--- src/rtl/clock_controller_pkg.sv ---
// Shared definitions for the CPU clock-enable controller.
//   LIMIT_W   : width of the prescaler limit input
//   mode_e    : speed mode encoding (MANUAL, SLOW, FAST, MAX)
//   next_mode : mode sequence used by the MODE button (wraps MAX -> MANUAL)
package clock_controller_pkg;

  localparam int LIMIT_W = 8;

  typedef enum logic [1:0] {
    MODE_MANUAL = 2'd0,
    MODE_SLOW   = 2'd1,
    MODE_FAST   = 2'd2,
    MODE_MAX    = 2'd3
  } mode_e;

  function automatic mode_e next_mode(input mode_e m);
    return mode_e'(m + 2'd1);
  endfunction

endpackage

--- src/rtl/clock_controller_if.sv ---
// Board/CPU-facing signal bundle of the clock controller.
//   iMODE_BTN, iSTEP_BTN : raw asynchronous front-panel buttons (active-high)
//   iLIMIT               : prescaler limit, sampled every cycle
//   iHALT                : CPU halt request (synchronous level)
//   oCLK_EN              : one-cycle CPU clock-enable
//   oMODE                : current speed mode
//   oHALTED              : registered copy of iHALT
//   oCYCLE_COUNT         : number of enable pulses issued (wrapping)
// master = board/CPU side, slave = controller side.
interface clock_controller_if
  import clock_controller_pkg::*;
#(
  parameter int COUNT_W = 16
);
  logic               iMODE_BTN;
  logic               iSTEP_BTN;
  logic [LIMIT_W-1:0] iLIMIT;
  logic               iHALT;
  logic               oCLK_EN;
  mode_e              oMODE;
  logic               oHALTED;
  logic [COUNT_W-1:0] oCYCLE_COUNT;

  modport master (
    output iMODE_BTN, iSTEP_BTN, iLIMIT, iHALT,
    input  oCLK_EN, oMODE, oHALTED, oCYCLE_COUNT
  );

  modport slave (
    input  iMODE_BTN, iSTEP_BTN, iLIMIT, iHALT,
    output oCLK_EN, oMODE, oHALTED, oCYCLE_COUNT
  );
endinterface

--- src/rtl/clock_controller_debounce.sv ---
// Button conditioner: 2-flop synchronizer, debounce counter and press pulse.
//   clk, rst_n : system clock, asynchronous active-low reset
//   btn        : raw asynchronous button level
//   press      : one-cycle pulse on the accepted 0->1 transition
// The debounced level changes only after the synchronized input has
// disagreed with it for DEBOUNCE_CYCLES consecutive cycles.
module button_debounce #(
  parameter int DEBOUNCE_CYCLES = 50000
) (
  input  logic clk,
  input  logic rst_n,
  input  logic btn,
  output logic press
);
  localparam int CNT_W = (DEBOUNCE_CYCLES < 2) ? 1 : $clog2(DEBOUNCE_CYCLES + 1);

  logic             sync_p0;
  logic             sync_p1;
  logic             level;
  logic             level_q;
  logic [CNT_W-1:0] cnt;

  always_ff @(posedge clk or negedge rst_n) begin
    if (!rst_n) begin
      sync_p0 <= 1'b0;
      sync_p1 <= 1'b0;
      level   <= 1'b0;
      level_q <= 1'b0;
      cnt     <= '0;
      press   <= 1'b0;
    end else begin
      sync_p0 <= btn;
      sync_p1 <= sync_p0;
      level_q <= level;
      press   <= level & ~level_q;
      // Any agreeing cycle restarts the stability count.
      if (sync_p1 != level) begin
        if (cnt == CNT_W'(DEBOUNCE_CYCLES - 1)) begin
          level <= sync_p1;
          cnt   <= '0;
        end else begin
          cnt <= cnt + CNT_W'(1);
        end
      end else begin
        cnt <= '0;
      end
    end
  end
endmodule

--- src/rtl/clock_controller.sv ---
// CPU clock-enable sequencer: single clock domain, produces a one-cycle
// enable instead of a gated clock.
//   iCLK, iRST_N : system clock, asynchronous active-low reset
//   bus          : board/CPU signal bundle (slave side)
// Modes: MANUAL (one enable per STEP press), SLOW/FAST (prescaled periodic
// enable), MAX (enable every cycle). A halted CPU only gets STEP pulses.
module clock_controller
  import clock_controller_pkg::*;
#(
  parameter int DEBOUNCE_CYCLES = 50000,
  parameter int SLOW_SHIFT      = 16,
  parameter int COUNT_W         = 16
) (
  input logic               iCLK,
  input logic               iRST_N,
  clock_controller_if.slave bus
);
  localparam int PW = LIMIT_W + SLOW_SHIFT;

  logic               mode_press;
  logic               step_press;
  mode_e              mode;
  logic [PW-1:0]      presc;
  logic [PW-1:0]      lim;
  logic [PW:0]        slow_span;
  logic               clk_en;
  logic               halted;
  logic [COUNT_W-1:0] cycle_count;

  button_debounce #(.DEBOUNCE_CYCLES(DEBOUNCE_CYCLES)) u_mode_db (
    .clk   (iCLK),
    .rst_n (iRST_N),
    .btn   (bus.iMODE_BTN),
    .press (mode_press)
  );

  button_debounce #(.DEBOUNCE_CYCLES(DEBOUNCE_CYCLES)) u_step_db (
    .clk   (iCLK),
    .rst_n (iRST_N),
    .btn   (bus.iSTEP_BTN),
    .press (step_press)
  );

  // SLOW period is (iLIMIT+1) << SLOW_SHIFT, one bit wider than the prescaler
  // before the -1 brings the terminal count back into range.
  assign slow_span = (PW + 1)'({1'b0, bus.iLIMIT} + (LIMIT_W + 1)'(1)) << SLOW_SHIFT;
  assign lim = (mode == MODE_SLOW) ? PW'(slow_span - (PW + 1)'(1)) : PW'(bus.iLIMIT);

  always_ff @(posedge iCLK or negedge iRST_N) begin
    if (!iRST_N) begin
      mode        <= MODE_MANUAL;
      presc       <= '0;
      clk_en      <= 1'b0;
      halted      <= 1'b0;
      cycle_count <= '0;
    end else begin
      halted      <= bus.iHALT;
      cycle_count <= cycle_count + COUNT_W'(clk_en);
      if (mode_press) begin
        // Mode change wins over a coincident STEP and restarts the period.
        mode   <= next_mode(mode);
        presc  <= '0;
        clk_en <= 1'b0;
      end else if (bus.iHALT || halted) begin
        // Gating on the incoming halt suppresses a pulse due as oHALTED rises;
        // gating on the registered halt holds the prescaler at 0 on the
        // release edge so a full period follows.
        presc  <= '0;
        clk_en <= step_press;
      end else begin
        unique case (mode)
          MODE_MANUAL: begin
            presc  <= '0;
            clk_en <= step_press;
          end
          MODE_MAX: begin
            presc  <= '0;
            clk_en <= 1'b1;
          end
          default: begin
            // >= keeps a lowered limit from letting the counter run away.
            if (presc >= lim) begin
              presc  <= '0;
              clk_en <= 1'b1;
            end else begin
              presc  <= presc + PW'(1);
              clk_en <= 1'b0;
            end
          end
        endcase
      end
    end
  end

  assign bus.oCLK_EN      = clk_en;
  assign bus.oMODE        = mode;
  assign bus.oHALTED      = halted;
  assign bus.oCYCLE_COUNT = cycle_count;
endmodule

--- src/flat_wrapper.sv ---
// flat-port wrapper written by rule: the top's interface ports become plain ports
module clock_controller_flat import clock_controller_pkg::*;
#(
  parameter int DEBOUNCE_CYCLES = 50000,
  parameter int SLOW_SHIFT      = 16,
  parameter int COUNT_W         = 16
)
  (iCLK, iRST_N, bus_iMODE_BTN, bus_iSTEP_BTN, bus_iLIMIT, bus_iHALT, bus_oCLK_EN, bus_oMODE, bus_oHALTED, bus_oCYCLE_COUNT);
  clock_controller_if #(.COUNT_W(COUNT_W)) bus_i ();
  input logic iCLK;
  input logic iRST_N;
  input wire logic [$bits(bus_i.iMODE_BTN)-1:0] bus_iMODE_BTN;
  input wire logic [$bits(bus_i.iSTEP_BTN)-1:0] bus_iSTEP_BTN;
  input wire logic [$bits(bus_i.iLIMIT)-1:0] bus_iLIMIT;
  input wire logic [$bits(bus_i.iHALT)-1:0] bus_iHALT;
  output wire logic [$bits(bus_i.oCLK_EN)-1:0] bus_oCLK_EN;
  output wire logic [$bits(bus_i.oMODE)-1:0] bus_oMODE;
  output wire logic [$bits(bus_i.oHALTED)-1:0] bus_oHALTED;
  output wire logic [$bits(bus_i.oCYCLE_COUNT)-1:0] bus_oCYCLE_COUNT;
  assign bus_i.iMODE_BTN = bus_iMODE_BTN;
  assign bus_i.iSTEP_BTN = bus_iSTEP_BTN;
  assign bus_i.iLIMIT = bus_iLIMIT;
  assign bus_i.iHALT = bus_iHALT;
  assign bus_oCLK_EN = bus_i.oCLK_EN;
  assign bus_oMODE = bus_i.oMODE;
  assign bus_oHALTED = bus_i.oHALTED;
  assign bus_oCYCLE_COUNT = bus_i.oCYCLE_COUNT;
  clock_controller #(.DEBOUNCE_CYCLES(DEBOUNCE_CYCLES), .SLOW_SHIFT(SLOW_SHIFT), .COUNT_W(COUNT_W)) u_core (.iCLK(iCLK), .iRST_N(iRST_N), .bus(bus_i));
endmodule
--- config.mk ---
export PLATFORM = ihp-sg13g2
export DESIGN_NAME = clock_controller_flat
export DESIGN_NICKNAME = d
export VERILOG_FILES = /design/src/rtl/clock_controller_pkg.sv /design/src/rtl/clock_controller_if.sv /design/src/rtl/clock_controller_debounce.sv /design/src/rtl/clock_controller.sv /design/src/flat_wrapper.sv
export SDC_FILE = /design/constraint.sdc
export NUM_CORES = 1
export LEC_CHECK = 0
export BUFFER_PORTS_ARGS = -buffer_cell sg13g2_buf_1
export CAP_MARGIN = 20
export CORE_MARGIN = 20
export CORE_UTILIZATION = 54
export CTS_BUF_LIST = sg13g2_buf_16
export DETAILED_ROUTE_END_ITERATION = 12
export GPL_ROUTABILITY_DRIVEN = 0
export MAX_ROUTING_LAYER = Metal4
export PLACE_DENSITY_LB_ADDON = 0.3
export SYNTH_ARGS = -nofsm -noshare
export SYNTH_HDL_FRONTEND = slang
export SYNTH_HIERARCHICAL = 1
export SYNTH_SLANG_ARGS = --single-unit
--- constraint.sdc ---
create_clock -name iCLK -period 1.5 [get_ports iCLK]
set_clock_uncertainty 0.2 [all_clocks]
set_input_delay 0.075 -clock iCLK [delete_from_list [all_inputs] [get_ports iCLK]]
set_output_delay 0.075 -clock iCLK [all_outputs]
set_load 0.05 [all_outputs]
==> results.json, run 1 <==
{
  "ir_drop_v": 0.02474,
  "synth_cell_types": 33,
  "seq_power_share_pct": 55.5,
  "seq_area_frac_synth_pct": 53.60,
  "synthToLayoutAreaGrowth_pct": 27.52,
  "placed_cells": 553,
  "worst_hold_path.endpoint": "u_core/u_mode_db/sync_p1",
  "drv_fanout": 1,
  "antenna_found_initial": 0,
  "ant_nets": 0,
  "dr.pass1.iters": 4,
  "synth_top_area_share_pct": 53.60,
  "synth_area_um2": 7860,
  "routed_wl_um": 13930,
  "cp.arrival_ns": 1.50,
  "insertion_delay_ns": 0.22,
  "pwr-share-comb_pct": 2.2,
  "seqCellArea_um2": 4235,
  "r2r_end": "u_core/presc[4]",
  "hpwl_um": 9947,
  "clkSlewWorstSetupHoldPaths_ns": 0.02,
  "fin_crit_ns": 1.610,
  "cts.sinks": 86,
  "ys_warn_count": 6,
  "min_path_type": "register to register",
  "rsz0062_at_grt": "yes",
  "std_cell_rows": 31,
  "synth-seq-cells": 86,
  "numCtsBuffers": 17,
  "r2r_setup_slack_ns": -0.11,
  "nNetsFinal": 600,
  "net-switching-power_uw": 817.0,
  "netlist_top_cells_area": "dfrbpq_1 (54%), xnor2_1 (9.0%), nor4_1 (4.6%), nor2_1 (4.2%), xor2_1 (4.2%)",
  "tritoncts": "built",
  "start_util_pct": 55.67,
  "netlist.top_cell.by_area": "dfrbpq_1",
  "max_stage_delay_ns": 0.19,
  "final.setup.tns_ns": -2.116,
  "cp_slowest_cell": "dfrbpq_2",
  "cts_max_path_buffers": 2,
  "gr-total-overflow": 0,
  "crit_path_end_kind": "register",
  "die_area_um2": 25810,
  "synth_fp_nets": 449,
  "hold_ws_ns": -0.0008319,
  "drv_slew": 0,
  "power.share.switching_pct": 14.47,
  "instances_no_fill": 600,
  "fp.dieW_um": 160.6,
  "place_ws_ns": -0.1258,
  "fin_util_pct": 70.99,
  "io_pins": 33,
  "hold_viol_final": 1,
  "power_density_nw_per_um2": 563.4,
  "setup_ws_ns": -0.1097,
  "hold_path_depth": 0,
  "grt_pass1_vias": 3587,
  "violations": "negative hold slack, max-fanout violations, negative setup slack",
  "power_leakage_uw": 0.3266,
  "coreArea_um2": 14120,
  "criticalPathCategory": "register to register",
  "fp.dieH_um": 160.6,
  "final.fill_count": 609,
  "drtIter0Drc": 239,
  "finalCritPeriodShare_pct": 107.3,
  "antennaDiodeCount": 0,
  "critical_path_buf_inv_count": 3,
  "taps": 0,
  "required_ns": 1.39,
  "via_per_inst": 6.110,
  "final-setup-viol-count": 25,
  "ys.flop_type": "dfrbpq_1",
  "clkPwrFrac_pct": 42.3,
  "critical_path.top_delay_family": "compound AO/OA/AOI/OAI gates",
  "synthCells": 436,
  "min-delay-start": "u_core/u_mode_db/sync_p0",
  "multiInputGateArea_um2": 3651,
  "synth_area_per_cell_um2": 18.03,
  "internal_power_uw": 4829,
  "h-tree-depth": 4,
  "relSlewSlack_pct": 89.71,
  "root_buffer": "buf_16",
  "tightestPinTransition_ns": 0.2581,
  "cap_violations": 0,
  "drive_above_1_share_pct": 14.17,
  "status": "finished, violations left",
  "grt_max_degree": 17,
  "grt_pass1_wl_um": 22270,
  "reg2regPathDepth": 9,
  "post_drt_wl_per_cell_um": 23.22,
  "cp_cell_sequence": "nor2b_2 > buf_2 > a221oi_1 > and4_1 > a22oi_1 > buf_1 > o21ai_1 > buf_2 > nor3_2",
  "grt.total_usage_pct": 10.27,
  "r2r_start": "u_core/bus.oMODE[0]",
  "max_clock_freq_mhz": 621.2,
  "drc": 0,
  "cp_common_cell": "buf_2",
  "critPathMaxFanout": 4,
  "port-buffer-count": 32,
  "startpoint_type": "register",
  "vias": 3666
}
==> cell families (layout without fill, tap and decap cells) <==
family | after synthesis | count (layout) | share of synthesized area (%)
multiplexers | 2 | 2 | 0.4617
XOR/XNOR | 72 | 72 | 13.30
AO/OA/AOI/OAI | 36 | 36 | 4.985
flip-flops | 86 | 86 | 53.60
AND/OR/NAND/NOR | 207 | 207 | 24.79
buffers and inverters | 33 | 197 | 2.862
==> cells in the final DEF, fill, tap and decap left out, types with 3 or more instances in the layout <==
master / Yosys / final
buf_1: 7 / 117
xor2_1: 23 / 23
nor3_2: 0 / 9
a21o_1: 6 / 5
o21ai_1: 17 / 17
nand4_1: 21 / 21
nor4_2: 3 / 17
dfrbpq_2: 0 / 12
buf_16: 0 / 17
nand2_1: 29 / 29
dlygate4sd3_1: 0 / 5
and4_1: 4 / 4
inv_1: 21 / 36
nand2b_1: 8 / 8
nor4_1: 33 / 19
nor3_1: 15 / 6
nor2_1: 46 / 46
dfrbpq_1: 86 / 74
nor2b_1: 12 / 11
xnor2_1: 49 / 49
a221oi_1: 7 / 7
or2_1: 4 / 4
nand3_1: 19 / 19
buf_2: 4 / 18
a22oi_1: 3 / 3
==> metal layers <==
layer   GRT usage, %  wire [um]  part of all wire, %  vias up
Metal3         10.26       5293                   38       88
Metal2         20.55       8166                   59     1662
Metal1             -          -                    -     1916
Metal4             0        470                  3.4        0
Metal5             -          0                    0        -
==> cell type report <==
type | instances | share of cell area, %
multi-input combinational | 317 | 36.42
clock inverter | 15 | 0.8146
timing repair buffer | 144 | 11.68
clock buffer | 17 | 7.694
inverter | 21 | 1.140
sequential | 86 | 42.25
==> metrics by stage <==
| step | total power [uW] | area [um2] |
|---|---|---|
| floorplan | 3203 | 7905 |
| global placement | 3264 | 8747 |
| detailed placement | 3268 | 8747 |
| CTS | 5670 | 9780 |
| global route | 5787 | 10020 |
| finish | 5647 | 10020 |
==> Yosys cell counts (6+ instances only) <==
library cell and count:
dfrbpq_1 86, xnor2_1 49, nand2b_1 8, nor3_1 15, nor4_1 33, xor2_1 23
buf_1 7, nand2_1 29, nand3_1 19, nand4_1 21, inv_1 21, nor2_1 46
nor2b_1 12, o21ai_1 17, a221oi_1 7, a21o_1 6
==> power groups by stage <==
stage               sequential [uW]  combinational [uW]  clock [uW]
floorplan                      3160                45.4           0
global placement               3160                 109           0
detailed placement             3160                 111           0
CTS                            3130                 122        2420
global route                   3130                 136        2520
finish                         3130                 124        2390
==> worst register-to-register path, stage delays in order, from the launching register on <==
cell and delay, ns:
dfrbpq_2 0.19, nor2b_2 0.09, buf_2 0.09, a221oi_1 0.17, and4_1 0.19, a22oi_1 0.14, buf_1 0.11, o21ai_1 0.13
buf_2 0.15, nor3_2 0.04
==> what timing repair did <==
item                                    in CTS  in global routing
setup buffers                                1                  9
resized for setup                           14                 24
endpoints found under the setup margin      26                 30
endpoints found under the hold margin        7                  0
pin swaps                                    6                 22
hold buffers                                 5                  0
==> worst max-delay path by stage <==
stage                              end  cells past startpoint  slack (ns)                start
floorplan             u_core/presc[15]                      7       -0.12  u_core/bus.oMODE[1]
global route           u_core/presc[4]                      8       -0.20  u_core/bus.oMODE[1]
CTS                 u_core/bus.oCLK_EN                      8       -0.06  u_core/bus.oMODE[0]
global placement      u_core/presc[14]                      8       -0.03  u_core/bus.oMODE[0]
finish                 u_core/presc[4]                      9       -0.11  u_core/bus.oMODE[0]
detailed placement    u_core/presc[14]                      8       -0.13     u_core/presc[22]
==> state kept, by name, indices dropped and copies added (netlist names) <==
register / flops
u_core/bus.oHALTED: 1
u_core/u_mode_db/sync_p1: 1
u_core/u_mode_db/level_q: 1
u_core/bus.oCLK_EN: 1
u_core/u_step_db/level: 1
u_core/u_step_db/sync_p1: 1
u_core/u_mode_db/sync_p0: 1
u_core/u_mode_db/level: 1
u_core/bus.oMODE: 2
u_core/u_step_db/press: 1
u_core/presc: 24
u_core/u_step_db/sync_p0: 1
u_core/u_mode_db/cnt: 16
u_core/u_step_db/level_q: 1
u_core/bus.oCYCLE_COUNT: 16
u_core/u_mode_db/press: 1
u_core/u_step_db/cnt: 16
Power figures use the tool's default switching activity.
==> run 2: changes to the inputs <==
- ABC_AREA: unset -> 1
- CORE_UTILIZATION: 54 -> 53
==> results.json, run 2 <==
{
  "drv_slew": 0,
  "hpwl_um": 9629,
  "layout_commonest_cell": "buf_1",
  "min_path_type": "register to register",
  "h-tree-depth": 4,
  "die_area_um2": 25400,
  "crit_path_end_kind": "register",
  "tritoncts": "built",
  "power_density_nw_per_um2": 564.9,
  "synthCells": 473,
  "grt_pass1_vias": 3816,
  "final.fill_count": 554,
  "synth_area_um2": 7552,
  "place_ws_ns": -0.2157,
  "drc": 0,
  "max_stage_delay_ns": 0.18,
  "via_per_inst": 5.729,
  "setup_ws_ns": -0.1896,
  "synth_top_area_share_pct": 55.79,
  "port-buffer-count": 32,
  "max_clock_freq_mhz": 591.9,
  "synth_common_cells": "dfrbpq_1 (86), nor2_1 (71), inv_1 (67), nor3_1 (60), nand2_1 (47)",
  "tightestPinTransition_ns": 0.2399,
  "synthToLayoutAreaGrowth_pct": 32.84,
  "power_leakage_uw": 0.2926,
  "violations": "max-fanout violations, negative setup slack",
  "vias": 3735,
  "clkSlewWorstSetupHoldPaths_ns": 0.02,
  "synth-seq-cells": 86,
  "final_area_um2": 10030,
  "seqCellArea_um2": 4228,
  "grt.total_usage_pct": 10.63,
  "cap_violations": 0,
  "seq_power_share_pct": 55.2,
  "antennaDiodeCount": 0,
  "finalPower_uw": 5667,
  "ant_nets": 0,
  "hold_viol_final": 0,
  "fp.dieW_um": 159.4,
  "std_cell_rows": 30,
  "fin_crit_ns": 1.690,
  "nNetsFinal": 652,
  "multiInputGateArea_um2": 3193,
  "cts.sinks": 86,
  "critPathMaxFanout": 4,
  "insertion_delay_ns": 0.21,
  "cp_slowest_cell": "dfrbpq_2",
  "relSlewSlack_pct": 90.43,
  "post_drt_wl_per_cell_um": 21.80,
  "cts_max_path_buffers": 2,
  "numCtsBuffers": 17,
  "status": "finished, violations left",
  "largest_reg_flops": 24,
  "root_buffer": "buf_16",
  "fp.dieH_um": 159.4,
  "gr-total-overflow": 0,
  "mostFrequentLayoutCells": "buf_1 (122), dfrbpq_1 (78), inv_1 (77), nor2_1 (61), nand2_1 (39)",
  "ys.flop_type": "dfrbpq_1",
  "top_register": "u_core/presc",
  "drtIter0Drc": 176,
  "required_ns": 1.37,
  "critical_path.top_delay_family": "buffers and inverters",
  "grt_max_degree": 17,
  "critical_path_buf_inv_count": 7,
  "cp_common_cell": "buf_8",
  "netlist_top_cells_area": "dfrbpq_1 (56%), nor3_1 (7.2%), nor2_1 (6.8%), inv_1 (4.8%), nand2_1 (4.5%)",
  "seq_area_frac_synth_pct": 55.79,
  "clkPwrFrac_pct": 42.4,
  "synth_cell_types": 25,
  "rsz0062_at_grt": "yes",
  "net-switching-power_uw": 827.8,
  "drv_fanout": 1,
  "netlist.top_cell.by_area": "dfrbpq_1",
  "finalCritPeriodShare_pct": 112.6,
  "cp_cell_sequence": "inv_2 > nand2_2 > buf_8 > buf_8 > o21ai_1 > nand2_1 > buf_1 > inv_1 > o21ai_1 > nor2_2 > nand3_1 > buf_8 > buf_16 > nor3_1",
  "place_area_um2": 8529,
  "synth_area_per_cell_um2": 15.97,
  "fin_util_pct": 74.31,
  "io_pins": 33,
  "antenna_found_initial": 0,
  "internal_power_uw": 4839,
  "start_util_pct": 55.94,
  "drive_above_1_share_pct": 18.87,
  "ys_warn_count": 6,
  "grt_pass1_wl_um": 22940,
  "cp.arrival_ns": 1.56,
  "pwr-share-comb_pct": 2.4,
  "startpoint_type": "register",
  "coreArea_um2": 13500,
  "final.setup.tns_ns": -4.152,
  "ir_drop_v": 0.008609,
  "synth_fp_nets": 486,
  "final-setup-viol-count": 29,
  "routed_wl_um": 14210,
  "taps": 0,
  "synth.most_common_cell": "dfrbpq_1",
  "dr.pass1.iters": 5,
  "criticalPathCategory": "register to register",
  "power.share.switching_pct": 14.61
}
==> run 2: changes by cell type after synthesis, moves of 8 or more <==
cell     before  now
nor2_1       46   71
nor3_2        0   11
xor2_1       23    7
nand2_1      29   47
a21oi_1       3   14
nor3_1       15   60
nand2_2       0    8
xnor2_1      49   13
nand4_1      21    7
inv_1        21   67
nor4_1       33    4
==> run 2: layer usage <==
metal / global-route usage [%] / vias up / routed length (um)
Metal5: - / - / 0
Metal4: 0.3025 / 0 / 509
Metal3: 11.11 / 90 / 5757
Metal2: 20.32 / 1694 / 7945
Metal1: - / 1951 / -
==> run 2: worst register-to-register path: cells and delay by family (launching register included) <==
family	cells	stage delay (ns)
buffers and inverters	7	0.52
DFF	1	0.18
AOI/OAI and AO/OA	2	0.16
and+or+nand+nor	5	0.47
==> run 2: kinds of logic after synthesis <==
family,share of synthesized area (%)
mux,0.4805
compound gates,4.108
simple gates,30.47
buf+inv,5.310
flops,55.79
xor+xnor,3.844
==> run 2: area by class of cell <==
type / instances / share of cell area [%]
multi-input cells: 316 / 31.83
clock buffers: 17 / 7.687
clock inverters: 15 / 0.8139
flip-flops and latches: 86 / 42.14
inverters: 67 / 3.762
repair buffers: 151 / 13.76
==> run 2: metrics by stage <==
| step | instances | hold slack (ns) |
|---|---|---|
| after detailed placement | 582 | -0.03414 |
| after global placement | 582 | -0.03928 |
| after CTS | 641 | 0.001298 |
| after floorplan | 473 | -0.09277 |
| final | 652 | 0.0003073 |
| after global routing | 652 | 0.002341 |
==> run 2: power groups by stage <==
stage / logic (uW) / clock network, uW / registers [uW]
final: 134 / 2410 / 3130
after floorplan: 40.1 / 0 / 3150
after global placement: 99.5 / 0 / 3150
after detailed placement: 103 / 0 / 3150
after global routing: 146 / 2520 / 3130
after CTS: 129 / 2430 / 3130
==> run 2: repair_timing <==
item,CTS,global route
endpoints found under the hold margin,10,0
hold buffers,5,0
pin swaps,12,11
gates resized for setup,34,17
setup buffers,23,24
setup endpoints to repair,27,39
==> run 2: worst paths after layout <==
check / start / endpoint / slack, ns / cells after the start
max in group asynchronous: iRST_N / u_core/presc[1] / 0.32 / 4
hold / removal: u_core/u_step_db/sync_p0 / u_core/u_step_db/sync_p1 / 0.0003 / 0
min in group asynchronous: iRST_N / u_core/u_mode_db/cnt[7] / 0.36 / 2
setup / recovery: u_core/bus.oMODE[1] / u_core/presc[0] / -0.19 / 14
setup reg to reg: u_core/bus.oMODE[1] / u_core/presc[0] / -0.19 / 14
hold reg to reg: u_core/u_step_db/sync_p0 / u_core/u_step_db/sync_p1 / 0.0003 / 0
==> run 3: changes to the inputs <==
- ABC_AREA: 1 -> 0
- CORE_UTILIZATION: 53 -> 54
- SKIP_LAST_GASP: unset -> 1
==> results.json, run 3 (synthesized netlist as in run 1, its figures left out) <==
{
  "place_ws_ns": -0.1258,
  "cts_max_path_buffers": 2,
  "drtIter0Drc": 223,
  "status": "finished, violations left",
  "wl_metal4_um": 490,
  "relSlewSlack_pct": 89.72,
  "metal2_length_um": 8080,
  "final_area_um2": 10010,
  "root_buffer": "buf_16",
  "hold_viol_final": 1,
  "grt_max_degree": 17,
  "drv_slew": 0,
  "ant_nets": 0,
  "taps": 0,
  "mostFrequentLayoutCells": "buf_1 (118), dfrbpq_1 (74), xnor2_1 (49), nor2_1 (46), inv_1 (36)",
  "antenna_found_initial": 0,
  "ir_drop_v": 0.02471,
  "antennaDiodeCount": 0,
  "start_util_pct": 55.67,
  "grt_pass1_vias": 3587,
  "final-setup-viol-count": 25,
  "required_ns": 1.39,
  "post_drt_wl_per_cell_um": 23.12,
  "critPathMaxFanout": 4,
  "final.fill_count": 612,
  "std_cell_rows": 31,
  "insertion_delay_ns": 0.21,
  "tightestPinTransition_ns": 0.2576,
  "top_register": "u_core/presc",
  "finalCritPeriodShare_pct": 107.4,
  "reg2regPathDepth": 9,
  "clkSlewWorstSetupHoldPaths_ns": 0.02,
  "drive_above_1_share_pct": 13.83,
  "hold_path_depth": 0,
  "route.metal3.wl_um": 5304,
  "vias": 3665,
  "cts.sinks": 86,
  "grt.total_usage_pct": 10.27,
  "drv_fanout": 1,
  "rsz0062_at_grt": "yes",
  "hold_ws_ns": -0.0007864,
  "startpoint_type": "register",
  "cp.arrival_ns": 1.50,
  "min_path_type": "register to register",
  "io_pins": 33,
  "hpwl_um": 9947,
  "port-buffer-count": 32,
  "coreArea_um2": 14120,
  "grt_pass1_wl_um": 22270,
  "setup_ws_ns": -0.1105,
  "cap_violations": 0,
  "power_leakage_uw": 0.3268,
  "max_clock_freq_mhz": 620.9,
  "routed_wl_um": 13870,
  "tritoncts": "built",
  "fp.dieW_um": 160.6,
  "largest_reg_flops": 24,
  "place_area_um2": 8747,
  "gr-total-overflow": 0,
  "nNetsFinal": 600,
  "criticalPathCategory": "register to register",
  "via_per_inst": 6.108,
  "crit_path_end_kind": "register",
  "synthToLayoutAreaGrowth_pct": 27.35,
  "fin_crit_ns": 1.610,
  "layout_commonest_cell": "buf_1",
  "numCtsBuffers": 17,
  "h-tree-depth": 4,
  "dr.pass1.iters": 4,
  "fp.dieH_um": 160.6,
  "drc": 0,
  "power_density_nw_per_um2": 564.2,
  "violations": "negative hold slack, max-fanout violations, negative setup slack",
  "die_area_um2": 25810
}
run 3: changes by cell type in the layout (fill, tap and decap cells not counted), moves of 9 or more:
cell | previous run | this run
nor3_1 | 36 | 6
nand2_1 | 39 | 29
nor3_2 | 35 | 9
nor4_2 | 0 | 16
nor2_2 | 10 | 1
inv_1 | 77 | 36
nor4_1 | 4 | 20
xor2_1 | 7 | 23
a21oi_1 | 11 | 2
xnor2_1 | 13 | 49
nand2_2 | 16 | 0
nand4_1 | 7 | 21
nor2_1 | 61 | 46
run 3: layout make-up:
type / count / area, um2 / share of cell area (%)
clock inverters: 15 / 81.65 / 0.8157
multi-input cells: 317 / 3640 / 36.36
clock buffers: 17 / 771.1 / 7.703
repair buffers: 144 / 1168 / 11.67
flip-flops and latches: 86 / 4235 / 42.31
inverters: 21 / 114.3 / 1.142
run 3: timing repair:
item / 4_1_cts / 5_1_grt
resized for setup: 14 / 22
endpoints found under the setup margin: 26 / 30
pin swaps: 6 / 21
setup buffers: 1 / 9
hold endpoints to repair: 7 / 0
hold buffers: 5 / 0
run 3: per-layer routing:
layer / share of wire (%) / track usage (%) / up-vias
Metal5: 0 / - / -
Metal4: 3.5 / 0 / 0
Metal2: 58 / 20.55 / 1658
Metal1: - / - / 1916
Metal3: 38 / 10.26 / 91
run 3: power breakdown:
| part | total [uW] | internal [uW] | switching [uW] |
|---|---|---|---|
| registers | 3130 | 3120 | 12.9 |
| clock network | 2390 | 1660 | 728 |
| logic | 123 | 46.3 | 76.8 |
run 3: stage by stage:
stage	TNS (ns)	utilization [%]	hold WS [ns]	std cells	total power, uW
after floorplan	-2.243	-	-0.09277	436	3203
after global placement	-0.4585	61.96	-0.04126	553	3264
after detailed placement	-1.125	61.96	-0.04113	553	3268
after CTS	-0.8712	69.27	0.002618	591	5670
after global routing	-4.323	70.90	0.006662	600	5787
final	-2.145	70.90	-0.0007864	600	5648
run 3: path summary, 6_finish.rpt:
kind | slack [ns] | end | startpoint
setup / recovery | -0.11 | u_core/presc[4] | u_core/bus.oMODE[0]
hold / removal | -0.0008 | u_core/u_mode_db/sync_p1 | u_core/u_mode_db/sync_p0
setup reg to reg | -0.11 | u_core/presc[4] | u_core/bus.oMODE[0]
hold reg to reg | -0.0008 | u_core/u_mode_db/sync_p1 | u_core/u_mode_db/sync_p0
max in group asynchronous | 0.37 | u_core/u_step_db/cnt[8] | iRST_N
min in group asynchronous | 0.28 | u_core/u_mode_db/cnt[15] | iRST_N
run 3: worst max-delay path, cell delays in order, from the launching register on:
cell and delay [ns]:
dfrbpq_2 0.19, nor2b_2 0.09, buf_2 0.08, a221oi_1 0.17
and4_1 0.19, a22oi_1 0.14, buf_1 0.11, o21ai_1 0.13
buf_2 0.15, nor3_2 0.04
